--- src/rtl/board_pkg.sv ---
// board_pkg: shared constants and types for the board RAM arbiter.
//   BOARD_BASE / BOARD_WORDS / BOARD_LIMIT : byte window of the 100-word board RAM
//   arb_state_e : arbiter FSM states
//   req_id_e    : requester identifiers
package board_pkg;

   localparam logic [31:0] BOARD_BASE  = 32'h1000;
   localparam int unsigned BOARD_WORDS = 100;
   localparam logic [31:0] BOARD_LIMIT = 32'h1190;

   typedef enum logic [2:0] {
      IDLE    = 3'd0,
      ISSUE   = 3'd1,
      CAPTURE = 3'd2,
      DONE    = 3'd3,
      CLEAR   = 3'd4
   } arb_state_e;

   typedef enum logic {
      REQ_CPU = 1'b0,
      REQ_VID = 1'b1
   } req_id_e;

endpackage

--- src/rtl/board_rr_arb2.sv ---
// board_rr_arb2: two-way round-robin grant.
//   clk, rst     : clock, synchronous active-high reset
//   req_cpu      : CPU requester active
//   req_vid      : display requester active
//   update       : grant accepted this cycle; remember it as last grant
//   grant_valid  : at least one requester active
//   grant        : chosen requester
module board_rr_arb2
   import board_pkg::*;
(
   input  logic    clk,
   input  logic    rst,
   input  logic    req_cpu,
   input  logic    req_vid,
   input  logic    update,
   output logic    grant_valid,
   output req_id_e grant
);

   req_id_e last_grant_q;

   always_comb begin
      grant_valid = req_cpu | req_vid;
      if (req_cpu && req_vid) begin
         // Contention: favour whoever did not win last time.
         grant = (last_grant_q == REQ_CPU) ? REQ_VID : REQ_CPU;
      end else if (req_vid) begin
         grant = REQ_VID;
      end else begin
         grant = REQ_CPU;
      end
   end

   always_ff @(posedge clk) begin
      if (rst) begin
         last_grant_q <= REQ_CPU;
      end else if (update) begin
         last_grant_q <= grant;
      end
   end

endmodule

--- src/rtl/board_ram_arbiter.sv ---
// board_ram_arbiter: shares the board RAM between the CPU load/store port and the
// display scanner, and zeroes the whole board on a clear command.
//   clk, rst                          : clock, synchronous active-high reset
//   cpu_req/we/addr/wdata             : CPU request (held until cpu_done)
//   cpu_done/rdata/err                : CPU completion pulse, read data, window miss
//   vid_req/addr                      : display read request (held until vid_done)
//   vid_done/rdata                    : display completion pulse, read data
//   clear_start/busy/done             : bulk-clear command, busy flag, end pulse
//   ram_r/w/addr/wdata, ram_rdata     : board RAM interface (read data one cycle late)
module board_ram_arbiter
   import board_pkg::*;
#(
   parameter logic [31:0] BASE_ADDR = BOARD_BASE,
   parameter int unsigned NUM_WORDS = BOARD_WORDS
) (
   input  logic        clk,
   input  logic        rst,
   input  logic        cpu_req,
   input  logic        cpu_we,
   input  logic [31:0] cpu_addr,
   input  logic [31:0] cpu_wdata,
   output logic        cpu_done,
   output logic [31:0] cpu_rdata,
   output logic        cpu_err,
   input  logic        vid_req,
   input  logic [31:0] vid_addr,
   output logic        vid_done,
   output logic [31:0] vid_rdata,
   input  logic        clear_start,
   output logic        clear_busy,
   output logic        clear_done,
   output logic        ram_r,
   output logic        ram_w,
   output logic [31:0] ram_addr,
   output logic [31:0] ram_wdata,
   input  logic [31:0] ram_rdata
);

   localparam logic [31:0] LIMIT    = BASE_ADDR + 32'(NUM_WORDS * 4);
   localparam logic [6:0]  LAST_IDX = 7'(NUM_WORDS - 1);

   arb_state_e  state_q, state_d;
   req_id_e     id_q;
   logic        we_q, miss_q;
   logic [31:0] addr_q, wdata_q;
   logic [31:0] cpu_rdata_q, vid_rdata_q;
   logic        clear_pend_q, clear_done_q;
   logic [6:0]  clr_cnt_q;

   logic        arb_valid, grant_fire, sel_we, sel_hit;
   req_id_e     arb_id;
   logic [31:0] sel_addr;

   board_rr_arb2 u_arb (
      .clk         (clk),
      .rst         (rst),
      .req_cpu     (cpu_req),
      .req_vid     (vid_req),
      .update      (grant_fire),
      .grant_valid (arb_valid),
      .grant       (arb_id)
   );

   // A pending clear outranks any request waiting in IDLE.
   assign grant_fire = (state_q == IDLE) && !clear_pend_q && arb_valid;
   assign sel_addr   = (arb_id == REQ_CPU) ? cpu_addr : vid_addr;
   assign sel_we     = (arb_id == REQ_CPU) ? cpu_we : 1'b0;
   assign sel_hit    = (sel_addr >= BASE_ADDR) && (sel_addr < LIMIT) && (sel_addr[1:0] == 2'b00);

   always_comb begin
      state_d = state_q;
      unique case (state_q)
         IDLE: begin
            if (clear_pend_q) state_d = CLEAR;
            else if (arb_valid) state_d = sel_hit ? ISSUE : DONE;
         end
         ISSUE:   state_d = we_q ? DONE : CAPTURE;
         CAPTURE: state_d = DONE;
         DONE:    state_d = IDLE;
         CLEAR:   if (clr_cnt_q == LAST_IDX) state_d = IDLE;
         default: state_d = IDLE;
      endcase
   end

   always_ff @(posedge clk) begin
      if (rst) begin
         state_q      <= IDLE;
         id_q         <= REQ_CPU;
         we_q         <= 1'b0;
         miss_q       <= 1'b0;
         addr_q       <= '0;
         wdata_q      <= '0;
         cpu_rdata_q  <= '0;
         vid_rdata_q  <= '0;
         clear_pend_q <= 1'b0;
         clear_done_q <= 1'b0;
         clr_cnt_q    <= '0;
      end else begin
         state_q      <= state_d;
         clear_done_q <= (state_q == CLEAR) && (clr_cnt_q == LAST_IDX);

         if (state_q == IDLE && clear_pend_q) begin
            clear_pend_q <= 1'b0;
         end else if (clear_start && !clear_busy) begin
            clear_pend_q <= 1'b1;
         end

         if (state_q == CLEAR) begin
            clr_cnt_q <= (clr_cnt_q == LAST_IDX) ? 7'd0 : clr_cnt_q + 7'd1;
         end

         if (grant_fire) begin
            id_q    <= arb_id;
            we_q    <= sel_we;
            addr_q  <= sel_addr;
            wdata_q <= cpu_wdata;
            miss_q  <= !sel_hit;
            // A miss completes next cycle, so the zeroed read data lands with done.
            if (!sel_hit) begin
               if (arb_id == REQ_CPU) cpu_rdata_q <= '0;
               else vid_rdata_q <= '0;
            end
         end

         if (state_q == CAPTURE) begin
            if (id_q == REQ_CPU) cpu_rdata_q <= ram_rdata;
            else vid_rdata_q <= ram_rdata;
         end
      end
   end

   always_comb begin
      ram_r     = 1'b0;
      ram_w     = 1'b0;
      ram_addr  = '0;
      ram_wdata = '0;
      if (state_q == ISSUE) begin
         ram_addr = addr_q;
         if (we_q) begin
            ram_w     = 1'b1;
            ram_wdata = wdata_q;
         end else begin
            ram_r = 1'b1;
         end
      end else if (state_q == CLEAR) begin
         ram_w    = 1'b1;
         ram_addr = BASE_ADDR + {23'd0, clr_cnt_q, 2'b00};
      end
   end

   assign cpu_done   = (state_q == DONE) && (id_q == REQ_CPU);
   assign vid_done   = (state_q == DONE) && (id_q == REQ_VID);
   assign cpu_err    = cpu_done && miss_q;
   assign cpu_rdata  = cpu_rdata_q;
   assign vid_rdata  = vid_rdata_q;
   assign clear_busy = clear_pend_q || (state_q == CLEAR);
   assign clear_done = clear_done_q;

endmodule
--- config.mk ---
export PLATFORM = asap7
export DESIGN_NAME = board_ram_arbiter
export DESIGN_NICKNAME = d
export VERILOG_FILES = /design/src/rtl/board_pkg.sv /design/src/rtl/board_rr_arb2.sv /design/src/rtl/board_ram_arbiter.sv
export SDC_FILE = /design/constraint.sdc
export NUM_CORES = 1
export LEC_CHECK = 0
export ABC_AREA = 1
export BUFFER_PORTS_ARGS = -buffer_cell BUFx2_ASAP7_75t_R
export CORE_ASPECT_RATIO = 1.2
export CORE_MARGIN = 1
export CORE_UTILIZATION = 30
export CORNER = WC
export CTS_CLUSTER_DIAMETER = 5
export DETAILED_ROUTE_END_ITERATION = 7
export GPL_TIMING_DRIVEN = 0
export SYNTH_ARGS = -nofsm -noshare
export SYNTH_HDL_FRONTEND = slang
export SYNTH_HIERARCHICAL = 1
export SYNTH_MINIMUM_KEEP_SIZE = 0
export SYNTH_SLANG_ARGS = --single-unit
--- constraint.sdc ---
# times in ps, capacitances in fF
create_clock -name clk -period 600 [get_ports clk]
set_input_delay 60 -clock clk [delete_from_list [all_inputs] [get_ports clk]]
set_output_delay 60 -clock clk [all_outputs]
set_load 2 [all_outputs]
=== Word-level counts from Yosys, hierarchy flattened ===
Index checks and enable logic that the tools add are counted.

* Register bits after elaboration: 143
* Bits in latches: 0
* Memory bits (writable): 0
* ROM bits: 0
* Bits of input ports: 134
* Output and inout bits: 135
* Memories kept: 0

* Add/subtract/negate cells: 2
* Multipliers: 0
* Div/mod/pow operators: 0
* $lt $le $gt $ge: 2
* Equality and inequality tests: 7
* Shifts and indexed selects: 0
* Mux-type cells: 31
* Bitwise logic cells: 2
* Reductions and logical operators: 19

{| class="wikitable"
|+ Operators by type and width
! cell !! count
|-
| 32-bit two-way mux || 14
|-
| 32-bit by 13-bit greater-or-equal comparator with 1-bit output, second input constant || 1
|-
| 32-bit by 13-bit less-than comparator with 1-bit output, second input constant || 1
|-
| 13-bit by 9-bit adder with 14-bit output, first input constant || 1
|-
| 14-bit two-way mux || 1
|-
| 3-bit one-hot mux with 4 select lines || 1
|-
| 1-bit logical AND || 11
|-
| 1-bit two-way mux || 10
|-
| 3-bit two-way mux || 3
|-
| 7-bit by 1-bit adder with 7-bit output, second input constant || 1
|-
| 7-bit equality test, second input constant || 1
|-
| 7-bit two-way mux || 1
|-
| 3-bit by 2-bit equality test with 1-bit output, second input constant || 2
|-
| 3-bit by 1-bit equality test with 1-bit output, second input constant || 1
|-
| 3-bit equality test, second input constant || 1
|-
| 1-bit zero test || 3
|-
| 3-bit zero test || 1
|-
| 3-bit inequality test, second input constant || 1
|-
| 2-bit zero test || 1
|-
| 2-bit two-way mux || 1
|-
| 2-bit inequality test, second input constant || 1
|-
| 2-bit AND reduction || 1
|-
| 2-bit OR reduction || 1
|-
| 1-bit logical OR || 1
|-
| other kinds (2) || 2
|}

=== Longest topological paths before layout ===
Gate-level depths: netlist of run 1.

* Depth in word-level cells: 10
* Gate-level depth with buffers: 15

=== Modules after synthesis ===
The synthesis of run 1 kept the hierarchy.

{| class="wikitable"
|+ By module, submodules not included
! module !! instances !! cells an instance !! area each (um^2) !! seq. area each (um^2)
|-
| board_ram_arbiter || 1 || 935 || 109.496 || 41.699
|-
| board_rr_arb2 || 1 || 9 || 0.962 || 0.292
|}

=== Worst setup path before layout of run 1 ===
Ideal clock, no wire load.

* Kind: flip-flop to flip-flop
* From: reg u_arb.last_grant_q
* To: reg vid_rdata_q[0] (netlist: vid_rdata[0])
* Setup time: 29.9 ps
* Data arrival time: 488.9 ps
* Data required time: 570.1 ps
* Slack: 81.2 ps
* Cell stages (with the launch flop): 13
* Period minus slack after synthesis: 518.8 ps
* Cells stage by stage: DFFHQNx1 OAI21x1 INVx1 BUFx6f BUFx6f AND2x2 AOI21x1 AND3x1 NAND3x2 OAI21x1 BUFx4f NAND2x1 AOI21x1

* Longest elaborated chain between the ends: 10
* Elaborated cells on any way between the ends: 13
* Those cells by class: order compare (2); mux (8); reduce/logical (3)

{| class="wikitable"
|+ RTL lines
! item !! line !! RTL
|-
| start, declared || board_rr_arb2.sv:20 || <nowiki>req_id_e last_grant_q;</nowiki>
|-
| start signal, assigned || board_rr_arb2.sv:38 || <nowiki>last_grant_q <= grant;</nowiki>
|-
| 1-bit two-way mux * || board_rr_arb2.sv:26 || <nowiki>grant = (last_grant_q == REQ_CPU) ? REQ_VID : REQ_CPU;</nowiki>
|-
| 1-bit two-way mux * || board_rr_arb2.sv:24 || <nowiki>if (req_cpu && req_vid) begin</nowiki>
|-
| named net arb_id || board_ram_arbiter.sv:51 || <nowiki>req_id_e arb_id;</nowiki>
|-
| 32-bit two-way mux || board_ram_arbiter.sv:66 || <nowiki>assign sel_addr = (arb_id == REQ_CPU) ? cpu_addr : vid_addr;</nowiki>
|-
| 32-bit by 13-bit greater-or-equal comparator with 1-bit output or 32-bit by 13-bit less-than comparator with 1-bit output (tied branches) || board_ram_arbiter.sv:68 || <nowiki>assign sel_hit = (sel_addr >= BASE_ADDR) && (sel_addr < LIMIT) && (sel_addr[1:0] == 2'b00);</nowiki>
|-
| 1-bit logical AND (2 in series) || board_ram_arbiter.sv:68 ||
|-
| 32-bit two-way mux * || board_ram_arbiter.sv:119 || <nowiki>if (!sel_hit) begin</nowiki>
|-
| 32-bit two-way mux * || board_ram_arbiter.sv:112 || <nowiki>if (grant_fire) begin</nowiki>
|-
| 32-bit two-way mux || board_ram_arbiter.sv:126 || <nowiki>if (id_q == REQ_CPU) cpu_rdata_q <= ram_rdata;</nowiki>
|-
| 32-bit two-way mux * || board_ram_arbiter.sv:125 || <nowiki>if (state_q == CAPTURE) begin</nowiki>
|-
| end signal, assigned || board_ram_arbiter.sv:127 || <nowiki>else vid_rdata_q <= ram_rdata;</nowiki>
|-
| end, declared || board_ram_arbiter.sv:46 || <nowiki>logic [31:0] cpu_rdata_q, vid_rdata_q;</nowiki>
|}

Mark *: on every way through the listed nets, which the timed path passes. The rest lies on a longest branch.
A chain may end at the register's enable or synchronous reset.

=== Final worst setup path of run 1 ===
* From: reg u_arb.last_grant_q
* To: reg cpu_rdata_q[27] (netlist: cpu_rdata[27])

* Longest elaborated chain between the ends: 10
* Elaborated cells on any way between the ends: 13
* Those cells by class: order compare (2); mux (8); reduce/logical (3)

{| class="wikitable"
|+ RTL lines
! item !! line
|-
| 1-bit two-way mux * || board_rr_arb2.sv:26
|-
| 1-bit two-way mux * || board_rr_arb2.sv:24
|-
| named net arb_id || board_ram_arbiter.sv:51
|-
| 32-bit two-way mux || board_ram_arbiter.sv:66
|-
| 32-bit by 13-bit greater-or-equal comparator with 1-bit output or 32-bit by 13-bit less-than comparator with 1-bit output (tied branches) || board_ram_arbiter.sv:68
|-
| 1-bit logical AND (2 in series) || board_ram_arbiter.sv:68
|-
| 32-bit two-way mux * || board_ram_arbiter.sv:119
|-
| 32-bit two-way mux * || board_ram_arbiter.sv:112
|-
| 32-bit two-way mux || board_ram_arbiter.sv:126
|-
| 32-bit two-way mux * || board_ram_arbiter.sv:125
|-
| end signal, assigned || board_ram_arbiter.sv:126
|-
| end, declared || board_ram_arbiter.sv:46
|}

Marks and branches as above.

==> out/results.tsv, run 1 <==
metric	value	unit
Crit path depth	14	
WL/cell	1.978	µm
Slew @ Worst Pin	113.2	ps
RSZ-0062 raised after global routing	true	
Required @ worst endpoint	700	ps
Reg-to-Reg End	cpu_rdata[27]	
PwrDens	7381	mW/mm²
Die W	19.52	µm
Placed Area	134.5	µm²
Reg2Reg Depth	14	
number of cells produced by synthesis	944	
Synth Net Count	1078	
worst r2r src	u_arb/last_grant_q	
outcome	finished, final reports clean	
vias	8753	
number of cells on the worst hold path	4	
Slew HR	64.63	%
number of buffers added on ports	268	
Design Area, Final	146.6	µm²
WL M4	271	µm
CP Launch Type	register	
dominant cells by area after synthesis	DFFHQNx1 38%, NAND2x1 12%, AOI21x1 10%	
pin count of the biggest net entering global routing	17	
full die area	449.2	µm²
Fin Clk Skew	10.57	ps
Synth Warn #	33	
CP max-delay cell	DFFHQNx1	
crit path capture type	register	
synth unique cells	29	
critical path, cell by cell	OAI21x1 > INVx1 > BUFx6f > BUFx6f > NAND2x1 > OAI21x1 > NOR2x1 > NAND2x1 > NOR2x1 > NAND3x1 > OAI21x1 > BUFx3 > NAND2x1 > AOI21x1	
drt first pass iters	3	
grt total ovfl	0	
share of synthesized registers carrying an async set or reset	0	%
diode count	0	
fmax	1.756	GHz
Synth Flop Type	DFFHQNx1	
crit path DAT	670	ps
Rows	77	
Core Footprint	362.6	µm²
top cells by instance count after synthesis	151 x NAND2x1, 144 x DFFHQNx1, 143 x INVx1	
worst skew pair latency	128	ps
#FFs+latches synth	144	
1st-iter DRT viols	121	
area leader, netlist	DFFHQNx1	
Top Ports	269	
CTS max path bufs	2	
vias per std cell	5.934	
TritonCTS clock tree	done	
slowest stage delay, CP	92	ps
effective utilization at floorplan	30.46	%
CP top delay family	buffers and inverters	
critical-path maximum fanout	10	
Mean Syn Cell Area	0.1170	µm²
clock root cell	BUFx4	
Final #Nets	1442	
hold path start	cpu_addr[15]	
cell with the most instances after synthesis	NAND2x1	
flop2flop setup slack	30	ps
Max Slew Vio Count	0	
Tightest Hold Check Type	in -> reg	
Final Setup Violations	0	
share of cells above drive strength 1	42.92	%
remaining antenna violation count	0	
uppermost layer routed	M5	
drt total wl	2.918	mm
H-tree Lvls	4	
Hold Path End	addr_q[15]	
die height	23.02	µm
routed wl M3	1.414	mm
post-detail-place hpwl	2.327	mm
CP bufs+invs	4	
Mapped Area	110.5	µm²
Final Util	40.44	%
crit path kind	reg -> reg	
Clock Sink Count	144	
area grow syn2layout	32.76	%
Synth top area share	38.01	%
Num CTS Buffers	17	
final hold vios	0	
LEAKAGE	1870	nW
M2 Wirelength	1.123	mm
Seq/Total Area, Yosys	38.01	%
vias in the first global route	8452	
Final Power	1.082	mW
gr usage total	8.038	%
first-pass GRT wire length	4.514	mm
number of max-cap violations	0	
period utilisation layout	94.94	%
CTS clk-pin slew, worst paths	24	ps
fin crit period	569.6	ps
gpl congestion	0.5528	
peak supply drop	2033	µV
DR DRC count	0	
-- power by group --
part | internal, mW | leakage [nW] | switching [mW] | total, mW
clock | 0.158 | 126 | 0.0935 | 0.252
sequential | 0.351 | 387 | 0.0410 | 0.392
combinational | 0.195 | 1360 | 0.242 | 0.438
total | 0.704 | 1870 | 0.377 | 1.08
-- state kept, by name, indices dropped and copies added (netlist names) --
name / flops
state_q: 3
vid_rdata: 32
u_arb/last_grant_q: 1
cpu_rdata: 32
clear_pend_q: 1
wdata_q: 32
we_q: 1
clr_cnt_q: 7
addr_q: 32
id_q: 1
miss_q: 1
clear_done: 1
-- tightest hold or removal path, stage by stage --
cell,delay [ps]
BUFx2,24
AOI21x1,24
AO21x1,33
AOI21x1,13
-- how the worst max path moves through the flow --
stage          slack, ps                from       endpoint
6_report              30  u_arb/last_grant_q  cpu_rdata[27]
5_1_grt               -8  u_arb/last_grant_q  cpu_rdata[27]
4_1_cts               13          state_q[0]  ram_wdata[24]
3_5_place_dp          18  u_arb/last_grant_q   vid_rdata[4]
3_3_place_gp          20  u_arb/last_grant_q   vid_rdata[4]
2_1_floorplan         81  u_arb/last_grant_q   vid_rdata[0]
-- stage by stage --
step           setup WS [ps]  cells  setup TNS, ps  hold WS [ps]
2_1_floorplan          81.18    944              0         64.95
3_3_place_gp           19.92   1366              0         80.90
3_5_place_dp           17.60   1366              0         81.32
4_1_cts                13.31   1462              0       0.04560
5_1_grt               -8.039   1475         -95.89       0.02356
6_report               30.38   1475              0         7.231
-- layer usage --
metal  vias up  global-route usage [%]
M7           -                       0
M6           0                       0
M5           0                   2.340
M4         132                   3.735
M3         459                   16.23
M2        4496                   16.97
M1        3666                       -
-- final cells by class --
class	instances	area [µm²]
plain buffers	106	8.369
fillers	1860	216.0
multi-input cells	547	53.65
inverters	147	6.532
clock buffers	26	5.599
repair buffers	345	25.22
well taps	154	4.491
flip-flops and latches	144	41.99
clock inverters	6	0.7873
-- cells in the final DEF, fill, tap and decap left out, types with 7 or more instances in the layout --
cell,count
BUFx2,437
NAND2x1,151
DFFHQNx1,144
INVx1,143
AOI21x1,97
AO21x1,90
NOR2x1,76
OA211x2,45
AND2x2,25
BUFx10,19
OAI21x1,18
AND3x1,16
BUFx6f,7
-- kinds of logic (layout without fill, tap and decap cells) --
family / after synthesis / in the layout / share of synthesized area [%]
AOI/OAI and AO/OA: 261 / 261 / 25.33
xor gates and xnor gates: 1 / 1 / 0.1452
buffers and inverters: 253 / 630 / 13.42
DFF: 144 / 144 / 38.01
and+or+nand+nor: 285 / 285 / 23.09
-- timing repair --
item                       4_1_cts  5_1_grt
setup endpoints to repair        0       89
setup buffers                    0        4
gates resized for setup          0        5
hold endpoints to repair        89        9
hold buffers                    64        9
Power figures use the tool's default switching activity.
==> inputs of run 2 (changes only) <==
- clock period: 600 -> 690 ps (I/O delays scaled with it)
==> run 2 against run 1 <==
Effect of this change:
- non-clock buffer count fell by 34
- via count decreased by 1.3%
- clock power shrank 13%
- global-route usage is essentially flat
- total power down 13%
- register-to-register slack improved by 80 ps
- final cell count shrank 2.3%
- critical path depth down 8
- critical endpoint is now ram_wdata[20]
- largest cell class unchanged
- largest power group unchanged
- highest routed layer unchanged
==> out/results.tsv, run 2 (same netlist as run 1, synthesis figures left out) <==
metric	value	unit	change
outcome	finished, final reports clean		unchanged
worst skew pair latency	128	ps	about the same
Rows	77		unchanged
Slew @ Worst Pin	124.5	ps	was 113.2 ps
final hold vios	0		unchanged
Final Setup Violations	0		unchanged
register area	41.99	µm²	unchanged
Die W	19.52	µm	unchanged
crit path DAT	517	ps	was 670 ps
Required @ worst endpoint	621	ps	was 700 ps
number of buffers added on ports	268		unchanged
TritonCTS clock tree	done		unchanged
Clock Sink Count	144		unchanged
drt total wl	2.900	mm	was 2.918 mm
full die area	449.2	µm²	unchanged
DR DRC count	0		unchanged
Final WS setup	104.1	ps	was 30.38 ps
Post-CTS Resized	0		unchanged
effective utilization at floorplan	30.46	%	unchanged
Tightest Hold Check Type	in -> reg		unchanged
1st-iter DRT viols	94		was 121
clock root cell	BUFx4		unchanged
Placed Area	134.5	µm²	unchanged
Num CTS Buffers	17		unchanged
post-detail-place hpwl	2.327	mm	unchanged
critical-path maximum fanout	10		unchanged
crit path kind	reg -> out		was reg -> reg
Core Footprint	362.6	µm²	unchanged
grt total ovfl	0		unchanged
CTS max path bufs	2		unchanged
number of max-cap violations	0		unchanged
most frequent cells in the layout	407 x BUFx2, 151 x NAND2x1, 144 x DFFHQNx1		was 437 x BUFx2, 151 x NAND2x1, 144 x DFFHQNx1
die height	23.02	µm	unchanged
critical path, cell by cell	INVx1 > AND3x1 > NAND2x1 > BUFx2 > NOR2x1 > BUFx2		was OAI21x1 > INVx1 > BUFx6f > BUFx6f > NAND2x1 > OAI21x1 > NOR2x1 > NAND2x1 > NOR2x1 > NAND3x1 > OAI21x1 > BUFx3 > NAND2x1 > AOI21x1
fmax	1.707	GHz	
drt first pass iters	4		was 3
Fin Clk Skew	10.50	ps	was 10.57 ps
Crit path top cell by count	BUFx2		
H-tree Lvls	4		unchanged
share of cells above drive strength 1	41.34	%	was 42.92%
vias in the first global route	8368		was 8452
CTS clk-pin slew, worst paths	24	ps	about the same
Final Power	0.9363	mW	was 1.082 mW
diode count	0		unchanged
gr usage total	8.009	%	was 8.038%
Design Area, Final	144.0	µm²	was 146.6 µm²
peak supply drop	1768	µV	was 2033 µV
Max Slew Vio Count	0		unchanged
vias per std cell	5.993		was 5.934
gpl congestion	0.5528		unchanged
WL/cell	2.012	µm	was 1.978 µm
PwrDens	6502	mW/mm²	was 7381 mW/mm²
first-pass GRT wire length	4.489	mm	was 4.514 mm
WL M4	285	µm	was 271 µm
CP Launch Type	register		unchanged
period utilisation layout	84.92	%	
placed insts	1366		unchanged
crit path capture type	output port		was register
RSZ-0062 raised after global routing	false		was true
most common cell after layout, fill and taps aside	BUFx2		unchanged
# fillers	1877		was 1860
Final #Nets	1408		was 1442
vias	8636		was 8753
pre-CTS WS	98.92	ps	was 17.60 ps
post-route setup TNS	0	ps	unchanged
M2 Wirelength	1.108	mm	was 1.123 mm
CP max-delay cell	DFFHQNx1		unchanged
LEAKAGE	1830	nW	was 1870 nW
Hold Worst Slack	8.162	ps	was 7.231 ps
Final Non-Filler Cells	1441		was 1475
routed wl M3	1.395	mm	was 1.414 mm
slowest stage delay, CP	99	ps	was 92 ps
area grow syn2layout	30.37	%	was 32.76%
remaining antenna violation count	0		unchanged
Final Util	39.71	%	was 40.44%
fin crit period	585.9	ps	
Top Ports	269		unchanged
Slew HR	61.08	%	was 64.63%
pin count of the biggest net entering global routing	17		unchanged
area of the multi-input gates	53.64	µm²	was 53.65 µm²
## run 2: cell count changes in the layout (fill, tap and decap cells not counted)
cell and change:
BUFx4f -1, AND3x1 +1, BUFx6f -1, BUFx3 -2, AND3x2 -1, BUFx2 -30
## run 2: what timing repair did
action,4_1_cts,5_1_grt
setup buffers,0,0
hold endpoints to repair,61,5
hold buffers,40,3
setup endpoints to repair,0,0
## run 2: final timing paths
| path | startpoint | to | slack (ps) | depth (start not counted) |
|---|---|---|---|---|
| setup / recovery | state_q[0] | ram_wdata[20] | 104 | 6 |
| hold reg to reg | addr_q[26] | addr_q[26] | 81 | 1 |
| setup reg to reg | u_arb/last_grant_q | vid_rdata[4] | 110 | 14 |
| hold / removal | cpu_addr[1] | addr_q[1] | 8 | 4 |
## run 2: worst max-delay path: cells and delay by family (launching register included)
kind / cells / cell delay, ps
buf+inv: 3 / 151
flops: 1 / 99
simple gates: 3 / 138
## run 2: cell type report
type                       count  share of cell area, %
clock buffer                  26                  3.888
multi-input combinational    547                  37.25
clock inverter                 6                 0.5467
buffer                       106                  5.761
timing repair buffer         311                  15.74
inverter                     147                  4.536
tap                          154                  3.118
sequential                   144                  29.16
## run 2: power breakdown
group | internal [mW] | switching [mW]
registers | 0.305 | 0.0357
logic | 0.166 | 0.210
clock network | 0.137 | 0.0811
## run 2: per-layer routing
| metal | part of all wire [%] | up-vias | GRT usage, % |
|---|---|---|---|
| M3 | 48 | 471 | 16.09 |
| M7 | 0 | - | 0 |
| M5 | 3.8 | 0 | 2.394 |
| M4 | 9.8 | 136 | 3.796 |
| M2 | 38 | 4431 | 16.89 |
| M6 | 0 | 0 | 0 |
| M1 | - | 3598 | - |
